File: config.mk
export PLATFORM = ihp-sg13g2
export DESIGN_NAME = seg7_scan_ctrl
export DESIGN_NICKNAME = d
export VERILOG_FILES = /design/src/rtl/seg7_scan_ctrl.sv
export SDC_FILE = /design/constraint.sdc
export NUM_CORES = 1
export LEC_CHECK = 0
export BUFFER_PORTS_ARGS = -buffer_cell sg13g2_buf_2
export CORE_ASPECT_RATIO = 0.7
export CORE_MARGIN = 25
export CORE_UTILIZATION = 57
export CTS_CLUSTER_DIAMETER = 120
export CTS_CLUSTER_SIZE = 5
export DETAILED_ROUTE_END_ITERATION = 16
export PLACE_DENSITY_LB_ADDON = 0.1
export SLEW_MARGIN = 25
export SYNTH_ARGS = -nofsm -noshare
export SYNTH_HDL_FRONTEND = slang
export SYNTH_SLANG_ARGS = --single-unit
export TNS_END_PERCENT = 100
File: constraint.sdc
create_clock -name in_clk -period 2 [get_ports in_clk]
set_input_delay 0 -clock in_clk [delete_from_list [all_inputs] [get_ports in_clk]]
set_output_delay 0 -clock in_clk [all_outputs]
set_load 0.02 [all_outputs]
File: src/rtl/seg7_scan_ctrl.sv
// Time-multiplexed N-digit common-anode 7-segment driver with frame-synchronous double buffering.
// Optional decimal-point support is compiled in when SEG7_DP_EN is defined.
module seg7_scan_ctrl #(
    parameter int NUM_DIGITS = 4,
    parameter int DIV_LOG2   = 17
) (
    input  logic                    in_clk,
    input  logic                    reset,
    input  logic [4*NUM_DIGITS-1:0] data_in,
    input  logic                    data_we,
    input  logic                    lz_en,
    input  logic [3:0]              brightness,
    input  logic [NUM_DIGITS-1:0]   blank_mask,
`ifdef SEG7_DP_EN
    input  logic [NUM_DIGITS-1:0]   dp_in,
    output logic                    dp,
`endif
    output logic [NUM_DIGITS-1:0]   anode,
    output logic [6:0]              catode,
    output logic                    frame_done
);

    localparam int IDX_W = (NUM_DIGITS > 1) ? $clog2(NUM_DIGITS) : 1;
    localparam logic [IDX_W-1:0] LAST_IDX = IDX_W'(NUM_DIGITS - 1);

    logic [DIV_LOG2-1:0]     slot_cnt;
    logic [IDX_W-1:0]        digit_idx;
    logic [4*NUM_DIGITS-1:0] shadow_data;
    logic [4*NUM_DIGITS-1:0] active_data;
    logic                    tick;
    logic                    frame_boundary;

    logic [NUM_DIGITS-1:0]   lz_vec;
    logic [NUM_DIGITS-1:0]   anode_sel;
    logic [3:0]              cur_nibble;
    logic                    cur_blank;
    logic                    cur_lz;
    logic                    pwm_on;
    logic                    lit;

`ifdef SEG7_DP_EN
    logic [NUM_DIGITS-1:0]   dp_shadow;
    logic [NUM_DIGITS-1:0]   dp_active;
    logic                    cur_dp;
`endif

    function automatic logic [6:0] seg7_decode(input logic [3:0] value);
        logic [6:0] seg;
        case (value)
            4'h0: seg = 7'h3F;
            4'h1: seg = 7'h06;
            4'h2: seg = 7'h5B;
            4'h3: seg = 7'h4F;
            4'h4: seg = 7'h66;
            4'h5: seg = 7'h6D;
            4'h6: seg = 7'h7D;
            4'h7: seg = 7'h07;
            4'h8: seg = 7'h7F;
            4'h9: seg = 7'h67;
            4'hA: seg = 7'h77;
            4'hB: seg = 7'h7C;
            4'hC: seg = 7'h39;
            4'hD: seg = 7'h5E;
            4'hE: seg = 7'h79;
            default: seg = 7'h71;
        endcase
        return seg;
    endfunction

    assign tick           = &slot_cnt;
    assign frame_boundary = tick && (digit_idx == LAST_IDX);

    always_ff @(posedge in_clk or posedge reset) begin
        if (reset) begin
            slot_cnt  <= '0;
            digit_idx <= '0;
        end else begin
            slot_cnt <= slot_cnt + 1'b1;
            if (tick) begin
                digit_idx <= (digit_idx == LAST_IDX) ? '0 : digit_idx + 1'b1;
            end
        end
    end

    // Active data only changes on the frame boundary so a frame never shows a mix of old and new values.
    always_ff @(posedge in_clk or posedge reset) begin
        if (reset) begin
            shadow_data <= '0;
            active_data <= '0;
        end else begin
            if (data_we) begin
                shadow_data <= data_in;
            end
            if (frame_boundary) begin
                active_data <= data_we ? data_in : shadow_data;
            end
        end
    end

`ifdef SEG7_DP_EN
    always_ff @(posedge in_clk or posedge reset) begin
        if (reset) begin
            dp_shadow <= '0;
            dp_active <= '0;
        end else begin
            if (data_we) begin
                dp_shadow <= dp_in;
            end
            if (frame_boundary) begin
                dp_active <= data_we ? dp_in : dp_shadow;
            end
        end
    end
`endif

    // Scan from the top digit down; once a non-zero nibble (or a lit dp) is seen, nothing below is suppressed.
    always_comb begin : lz_scan
        logic keep;
        keep   = 1'b0;
        lz_vec = '0;
        for (int i = NUM_DIGITS - 1; i >= 0; i--) begin
            keep = keep | (active_data[4*i +: 4] != 4'h0);
`ifdef SEG7_DP_EN
            keep = keep | dp_active[i];
`endif
            lz_vec[i] = lz_en && !keep && (i != 0);
        end
    end

    always_comb begin
        cur_nibble = 4'h0;
        cur_blank  = 1'b0;
        cur_lz     = 1'b0;
        anode_sel  = '1;
`ifdef SEG7_DP_EN
        cur_dp     = 1'b0;
`endif
        for (int i = 0; i < NUM_DIGITS; i++) begin
            if (digit_idx == IDX_W'(i)) begin
                cur_nibble   = active_data[4*i +: 4];
                cur_blank    = blank_mask[i];
                cur_lz       = lz_vec[i];
                anode_sel[i] = 1'b0;
`ifdef SEG7_DP_EN
                cur_dp       = dp_active[i];
`endif
            end
        end
    end

    assign pwm_on = (slot_cnt[DIV_LOG2-1 -: 4] <= brightness);
    assign lit    = pwm_on && !cur_blank && !cur_lz;

    // Registering the pin drivers keeps the anode/segment switch glitch-free at slot changes.
    always_ff @(posedge in_clk or posedge reset) begin
        if (reset) begin
            anode      <= '1;
            catode     <= 7'h00;
            frame_done <= 1'b0;
        end else begin
            anode      <= lit ? anode_sel : '1;
            catode     <= lit ? seg7_decode(cur_nibble) : 7'h00;
            frame_done <= frame_boundary;
        end
    end

`ifdef SEG7_DP_EN
    always_ff @(posedge in_clk or posedge reset) begin
        if (reset) begin
            dp <= 1'b0;
        end else begin
            dp <= lit && cur_dp;
        end
    end
`endif

endmodule

## After elaboration in Yosys (flattened, before gate mapping)

Memory sizes are Yosys's and may differ from the RTL's.
Index checks and enable logic that the tools add are counted.

| word-level totals | value |
|---|---|
| ROM bits | 112 |
| register bits | 63 |
| output and inout port bits | 12 |
| memories | 1 |

Memories:

| memory | depth | bits a word | rd ports | clocked after memory_dff | wr ports | RTL line | text |
|---|---|---|---|---|---|---|---|
| (no name shown) | 16 | 7 | 1 | 0 | 0 | 49 | `case (value)` |

| cells by class | value |
|---|---|
| mux-type cells | 19 |
| reductions and logical operators | 16 |
| bitwise logic cells | 2 |
| add/subtract/negate cells | 2 |
| eq/ne operators | 3 |
| $lt $le $gt $ge | 1 |

Operator list:

| operator | number |
|---|---|
| two-way mux 4 bit | 5 |
| adder 17 x 1 -> 17 bit, second input constant | 1 |
| AND reduction 17 bit | 1 |
| two-way mux 16 bit | 1 |
| nonzero test 4 bit | 3 |
| two-way mux 1 bit | 11 |
| two-way mux 7 bit | 1 |
| logical AND 1 bit | 6 |
| zero test 1 bit | 5 |
| equality test 2 bit, second input constant | 2 |
| <= comparator 4 bit | 1 |
| adder 2 x 1 -> 2 bit, second input constant | 1 |
| equality test 2 x 1 -> 1 bit, second input constant | 1 |
| zero test 2 bit | 1 |
| two-way mux 2 bit | 1 |
| OR 1 bit | 2 |

## Depth between registers and ports, before layout

Gate-level depths: netlist of the first run.

| depth | value |
|---|---|
| depth after elaboration | 11 |
| depth in mapped cells | 8 |
| gate-level depth less buffers | 5 |

## Least setup slack after synthesis of the first run

Ideal clock, no wire load.

| timing path | value |
|---|---|
| path type | reg2reg |
| start point | reg slot_cnt[1] |
| end point | reg active_data[0] |
| arrival time | 1.131 ns |
| required time | 1.878 ns |
| library setup time | 0.122 ns |
| stages on the path, launching flop included | 9 |
| buffers on the path | 4 |
| slack | 0.748 ns |
| cell sequence | dfrbpq_1 -> and4_1 -> buf_4 -> and3_1 -> buf_8 -> and4_1 -> buf_8 -> buf_16 -> mux2_1 |

| between the ends | value |
|---|---|
| word-level cells in the longest chain between the ends | 2 |

Ends and longest elaborated chain:

| item | RTL line | text |
|---|---|---|
| start, declared | 26 | `logic [DIV_LOG2-1:0] slot_cnt;` |
| start signal, assigned | 78 | `slot_cnt <= slot_cnt + 1'b1;` |
| AND reduction 17 bit | 70 | `assign tick = &slot_cnt;` |
| logical AND 1 bit | 71 | `assign frame_boundary = tick && (digit_idx == LAST_IDX);` |
| via frame_boundary | 31 | `logic frame_boundary;` |
| end signal, assigned | 95 | `active_data <= data_we ? data_in : shadow_data;` |
| end, declared | 29 | `logic [4*NUM_DIGITS-1:0] active_data;` |

The timed path passes the listed nets, and every way through them passes these cells.
A chain may end at the register's enable or synchronous reset.

## Worst setup path in the final report of the first run

| timing path | value |
|---|---|
| start point | reg slot_cnt[2] |
| end point | reg active_data[4] |

| between the ends | value |
|---|---|
| word-level cells in the longest chain between the ends | 2 |

Ends and longest elaborated chain:

| item | RTL line |
|---|---|
| AND reduction 17 bit | 70 |
| logical AND 1 bit | 71 |

Every way passes these cells.

==> flow_metrics.env, run 1 <==
export IMPL_wirelength_um=7894
export IMPL_nNetsFinal=339
export IMPL_worst_slew_pin_slew_ps=303.7
export IMPL_avgSynthCellArea_um2=22.87
export IMPL_hold_ws_ps=41.46
export IMPL_synthesis_area_um2=5124
export IMPL_syn_inst=224
export IMPL_drive_gt1_frac=0.2065
export IMPL_max_cap_viol_count=0
export IMPL_hold_buffers=22
export IMPL_setup_violations=0
export IMPL_ir_drop_mv=4.427
export IMPL_leakage_nw=191.8
export IMPL_fill_cells=365
export IMPL_regArea_um2=3086
export IMPL_clkTransAtPathRegs_ps=30
export IMPL_synthTopCellsByArea="dfrbpq_1 (60%), mux2_1 (9.2%), xnor2_1 (4.0%)"
export IMPL_slew_viol_final=0
export IMPL_finalCriticalPeriod_ps=1559
export IMPL_multi_input_area_um2=1787
export IMPL_gp_congestion=0.5123
export IMPL_synth_top_cell_by_area="dfrbpq_1"
export IMPL_dp_hpwl_um=5717
export IMPL_fin_crit_sh=0.7794
export IMPL_critPathLaunchType="flop"
export IMPL_cp_slowest_cell="and4_1"
export IMPL_cp_arrival_ps=1770
export IMPL_synth_flop_cell="dfrbpq_1"
export IMPL_failed_checks="max-fanout violations"
export IMPL_r2r_cells=5
export IMPL_final_area_um2=6191
export IMPL_r2r_end="active_data[4]$_DFFE_PP0P_"
export IMPL_dieArea_um2=21120
export IMPL_nWellTaps=0
export IMPL_cp_max_fo=8
export IMPL_row_count=20
export IMPL_ant_nets=0
export IMPL_synth_seq_area_share=0.6023
export IMPL_wire_per_inst_um=25.46
export IMPL_synth_distinct_cells=30
export IMPL_grt_pass1_wl_um=12730
export IMPL_slew_headroom=0.8789
export IMPL_yosys_register_bits=63
export IMPL_place_area_um2=5434
export IMPL_io_pins=40
export IMPL_status="finished with violations"
export IMPL_hp_class="input port to flop"
export IMPL_ff2ff_setup_slack_ps=440
export IMPL_path_common_cell="and4_1"
export IMPL_cts_repair_resized=0
export IMPL_dr_pass1_iters=4
export IMPL_h_tree_depth=4
export IMPL_diodes=0
export IMPL_yosys_area_top_type_share=0.6023
export IMPL_fin_worst_skew_ps=2.732
export IMPL_grt_total_usage=0.05517
export IMPL_crit_type="flop to flop"
export IMPL_cts_made_buffers=17
export IMPL_worst_path_largest_cell_delay_ps=280
export IMPL_holdPathStages=5
export IMPL_worstPathCellList="and4_1, and3_1, and4_1, buf_1, mux2_1"
export IMPL_final_util=0.7260
export IMPL_fanout_violations=1
export IMPL_overflow=0
export IMPL_hold_viol=0
export IMPL_powerDensity_nw_per_um2=449.0
export IMPL_grt_antenna_before_repair=0
export IMPL_syn_to_final_growth_pct=20.82
export IMPL_core_area_um2=8528
export IMPL_fp_dieW_um=163.3
export IMPL_drt_iter0_markers=86
export IMPL_hold_start="blank_mask[1]"
export IMPL_final_cells=310
export IMPL_postLayoutSetupSlackWorst_ps=441.2
export IMPL_vias=1835
export IMPL_root_buffer="buf_4"
export IMPL_grt_start_max_net_pins=17
export IMPL_yosys_warnings=1
export IMPL_start_util=0.6009
export IMPL_avgViaCountPerCell=5.919
export IMPL_clock_sinks=63
export IMPL_finalPower_mw=2.779
export IMPL_place_ws_ps=472.9
export IMPL_dp_cells=270
export IMPL_clock_fmax_mhz=641.5
export IMPL_io_buffers=39
export IMPL_clk_path_buf_depth=2
export IMPL_rsz0062_at_grt="false"
export IMPL_cts_setup_buffers=0
export IMPL_crit_required_ps=2210
export IMPL_reg2reg_from="slot_cnt[2]$_DFF_PP0_"
export IMPL_hold_end="anode[1]$_DFF_PP1_"
export IMPL_drc_errors=0
export IMPL_grt_pass1_vias=2040
export IMPL_syn_nets=252
export IMPL_setup_tns_ps=0
export IMPL_worstSkewPairLatency_ps=330
export IMPL_die_y_um=129.3
export IMPL_endpoint_kind="flop"
export IMPL_cts_tree="built"
-- synthesized netlist by cell type, types with 4 or more instances --
master     n
mux2_2     7
mux4_1     4
xor2_1     5
a21oi_1    5
nand2_1   14
dfrbpq_1  63
o21ai_1    5
mux2_1    26
buf_1      4
xnor2_1   14
nand2b_1   4
nor2_1     9
nand3_1    9
nor3_1    12
inv_1     14
-- where the power goes --
group | switching (mW) | internal [mW]
sequential | 0.00631 | 1.73
clock | 0.331 | 0.602
combinational | 0.0476 | 0.0670
total | 0.384 | 2.39
-- worst max-delay path, delay by kind of cell, from the launching register on --
| kind | cells | cell delay [ps] |
|---|---|---|
| AND/OR/NAND/NOR | 3 | 750 |
| buffers and inverters | 1 | 250 |
| multiplexers | 1 | 220 |
| flip-flops | 1 | 210 |
-- final cells by class --
class                      instances  area share
clock buffer                      17     0.06331
timing repair buffer              79      0.1363
sequential                        63      0.4985
multi-input combinational        136      0.2887
inverter                          14     0.01231
clock inverter                     1   0.0008793
-- layout by cell type (no fill, tap or decap), drive strengths merged, types with 9 or more instances in the layout --
| cell type | n |
|---|---|
| mux2 | 33 |
| dlygate4sd3 | 22 |
| nor2 | 9 |
| buf | 74 |
| nand2 | 14 |
| nor3 | 12 |
| inv | 15 |
| xnor2 | 14 |
| nand3 | 9 |
| dfrbpq | 63 |
-- metal layers --
metal | track usage | up-vias | wire length [µm]
Metal1 | - | 1002 | -
Metal2 | 0.1302 | 817 | 4071
Metal3 | 0.09475 | 16 | 3721
Metal4 | 0 | 0 | 102
Metal5 | 0 | - | 0
-- flip-flops by register name, summed over array words and instances (netlist names) --
signal and count:
slot_cnt 17, active_data 16, shadow_data 16, catode 7, anode 4, digit_idx 2, frame_done 1
-- worst max-delay path by stage --
stage | slack (ps) | from | end
after global routing | 330 | slot_cnt[0]$_DFF_PP0_ | active_data[4]$_DFFE_PP0P_
after CTS | 430 | slot_cnt[0]$_DFF_PP0_ | active_data[4]$_DFFE_PP0P_
after detailed placement | 470 | slot_cnt[0]$_DFF_PP0_ | active_data[0]$_DFFE_PP0P_
final | 440 | slot_cnt[2]$_DFF_PP0_ | active_data[4]$_DFFE_PP0P_
after floorplan | 690 | reset | active_data[0]$_DFFE_PP0P_
after global placement | 520 | slot_cnt[0]$_DFF_PP0_ | active_data[15]$_DFFE_PP0P_
-- kinds of logic (layout without fill, tap and decap cells) --
logic type,after synthesis,after routing,synth area share
multiplexers,37,37,0.1491
XOR/XNOR,19,19,0.05382
AND/OR/NAND/NOR,67,67,0.1197
flip-flops,63,63,0.6023
AO/OA/AOI/OAI,13,13,0.02620
buffers and inverters,25,111,0.04887
Power figures use the tool's default switching activity.
==> inputs of run 2 (changes only) <==
==> constraint.sdc (replaced) <==
create_clock -name in_clk -period 1.6 [get_ports in_clk]
set_input_delay 0 -clock in_clk [delete_from_list [all_inputs] [get_ports in_clk]]
set_output_delay 0 -clock in_clk [all_outputs]
set_load 0.02 [all_outputs]
==> run 2 against run 1 <==
The run still ends with max-fanout violations unresolved. Via count up 2.6%. Combinational power is 32% higher. Sequential cell count stayed put. Cell area up 1.5%. Utilization rose by 1.1 points. Largest cell class unchanged. Final cell count grew 1.9%.
==> flow_metrics.env, run 2 (synthesized netlist as in run 1, its figures left out) <==
export IMPL_regArea_um2=3086
export IMPL_fin_crit_sh=0.8732
export IMPL_status="finished with violations"
export IMPL_io_buffers=39
export IMPL_critical_path_top_delay_family="simple AND/OR/NAND/NOR gates"
export IMPL_top_layer="Metal4"
export IMPL_ant_nets=0
export IMPL_setup_tns_ps=0
export IMPL_fill_cells=359
export IMPL_multi_input_area_um2=1798
export IMPL_clk_path_buf_depth=2
export IMPL_grt_pass1_vias=2156
export IMPL_nNetsFinal=345
export IMPL_dp_cells=272
export IMPL_switching_share=0.1393
export IMPL_core_area_um2=8528
export IMPL_worstSkewPairLatency_ps=330
export IMPL_top_regs="slot_cnt x17, active_data x16, shadow_data x16"
export IMPL_max_cap_viol_count=0
export IMPL_grt_total_usage=0.05579
export IMPL_dr_pass1_iters=4
export IMPL_grt_antenna_before_repair=0
export IMPL_cp_depth=5
export IMPL_hold_ws_ps=28.00
export IMPL_drive_gt1_frac=0.2120
export IMPL_fp_dieW_um=163.3
export IMPL_nWellTaps=0
export IMPL_root_buffer="buf_4"
export IMPL_path_common_cell="and4_1"
export IMPL_h_tree_depth=4
export IMPL_crit_required_ps=1810
export IMPL_clockPowerShare=0.335
export IMPL_gp_congestion=0.5125
export IMPL_final_cell_mix="dfrbpq_1 (63), buf_2 (41), mux2_1 (26), dlygate4sd3_1 (26), buf_1 (18)"
export IMPL_route_metal4_wl_um=60
export IMPL_slew_viol_final=0
export IMPL_wl_metal3_um=3971
export IMPL_cp_max_fo=8
export IMPL_diodes=0
export IMPL_final_area_um2=6285
export IMPL_fanout_violations=1
export IMPL_vias=1883
export IMPL_seq_power_share=0.621
export IMPL_regMostFlops="slot_cnt"
export IMPL_hold_viol=0
export IMPL_syn_to_final_growth_pct=22.66
export IMPL_cp_num_buf_inv=1
export IMPL_overflow=0
export IMPL_worst_path_largest_cell_delay_ps=240
export IMPL_place_ws_ps=202.9
export IMPL_final_util=0.7370
export IMPL_routedLengthmetal2_um=3935
export IMPL_grt_pass1_wl_um=13000
export IMPL_clkTransAtPathRegs_ps=30
export IMPL_largest_reg_flops=17
export IMPL_leakage_nw=189.2
export IMPL_setup_violations=0
export IMPL_finalPower_mw=3.486
export IMPL_postLayoutSetupSlackWorst_ps=202.8
export IMPL_endpoint_kind="flop"
export IMPL_p_comb_frac=0.044
export IMPL_fin_worst_skew_ps=6.186
export IMPL_layout_commonest_cell="dfrbpq_1"
export IMPL_cts_made_buffers=17
export IMPL_cp_slowest_cell="and4_1"
export IMPL_finalCriticalPeriod_ps=1397
export IMPL_holdPathStages=5
export IMPL_worst_slew_pin_slew_ps=224.7
export IMPL_critPathLaunchType="flop"
export IMPL_drt_iter0_markers=77
export IMPL_p_sw_uw=485.6
export IMPL_r2r_cells=5
export IMPL_hp_class="input port to flop"
export IMPL_avgViaCountPerCell=5.959
export IMPL_failed_checks="max-fanout violations"
export IMPL_wire_per_inst_um=25.21
export IMPL_rsz0062_at_grt="false"
export IMPL_powerDensity_nw_per_um2=554.6
export IMPL_slew_headroom=0.9104
export IMPL_cp_arrival_ps=1610
export IMPL_io_pins=40
export IMPL_clock_fmax_mhz=715.7
export IMPL_cts_tree="built"
export IMPL_row_count=20
export IMPL_clock_sinks=63
export IMPL_place_area_um2=5452
export IMPL_drc_errors=0
export IMPL_dieArea_um2=21120
export IMPL_start_util=0.6009
export IMPL_ir_drop_mv=5.158
export IMPL_die_y_um=129.3
export IMPL_internal_power_mw=3.000
export IMPL_dp_hpwl_um=5864
export IMPL_wirelength_um=7967
export IMPL_crit_type="flop to flop"
export IMPL_final_cells=316
export IMPL_grt_start_max_net_pins=17
export IMPL_worstPathCellList="and4_1, and3_1, and4_1, buf_1, mux2_2"
-- run 2: area by class of cell --
| type | instances | share of cell area |
|---|---|---|
| timing repair buffer | 85 | 0.1475 |
| multi-input combinational | 136 | 0.2861 |
| inverter | 14 | 0.01212 |
| clock buffer | 17 | 0.06236 |
| clock inverter | 1 | 0.0008661 |
| sequential | 63 | 0.4911 |
-- run 2: worst paths after layout --
| kind | endpoint | slack (ps) | start |
|---|---|---|---|
| max in group asynchronous | active_data[2]$_DFFE_PP0P_ | 750 | reset |
| min | anode[1]$_DFF_PP1_ | 30 | blank_mask[1] |
| min in group asynchronous | anode[0]$_DFF_PP1_ | 370 | reset |
| max reg2reg | active_data[8]$_DFFE_PP0P_ | 200 | slot_cnt[0]$_DFF_PP0_ |
| max | active_data[8]$_DFFE_PP0P_ | 200 | slot_cnt[0]$_DFF_PP0_ |
| min reg2reg | slot_cnt[8]$_DFF_PP0_ | 280 | slot_cnt[8]$_DFF_PP0_ |
-- run 2: timing repair --
item | in CTS | in global routing
hold buffers | 25 | 1
setup endpoints to repair | 0 | 1
endpoints found under the hold margin | 40 | 1
gates resized for setup | 0 | 1
setup buffers | 0 | 0
-- run 2: power groups by stage --
| stage | clock network, mW | logic [mW] | registers, mW |
|---|---|---|---|
| 3_5_place_dp | 0 | 0.113 | 2.18 |
| 4_1_cts | 1.18 | 0.151 | 2.16 |
| 2_1_floorplan | 0 | 0.0591 | 2.19 |
| 5_1_grt | 1.24 | 0.166 | 2.17 |
| 3_3_place_gp | 0 | 0.114 | 2.18 |
| 6_report | 1.17 | 0.152 | 2.16 |
-- run 2: layer usage --
| metal | vias up | GRT usage |
|---|---|---|
| Metal3 | 14 | 0.09892 |
| Metal2 | 851 | 0.1275 |
| Metal1 | 1018 | - |
| Metal4 | 0 | 0 |
| Metal5 | - | 0 |
-- run 2: worst min-delay path, cell delays in order --
cell	delay [ps]
buf_2	60
nand3b_1	70
o21ai_1	50
a221oi_1	60
and3_1	90
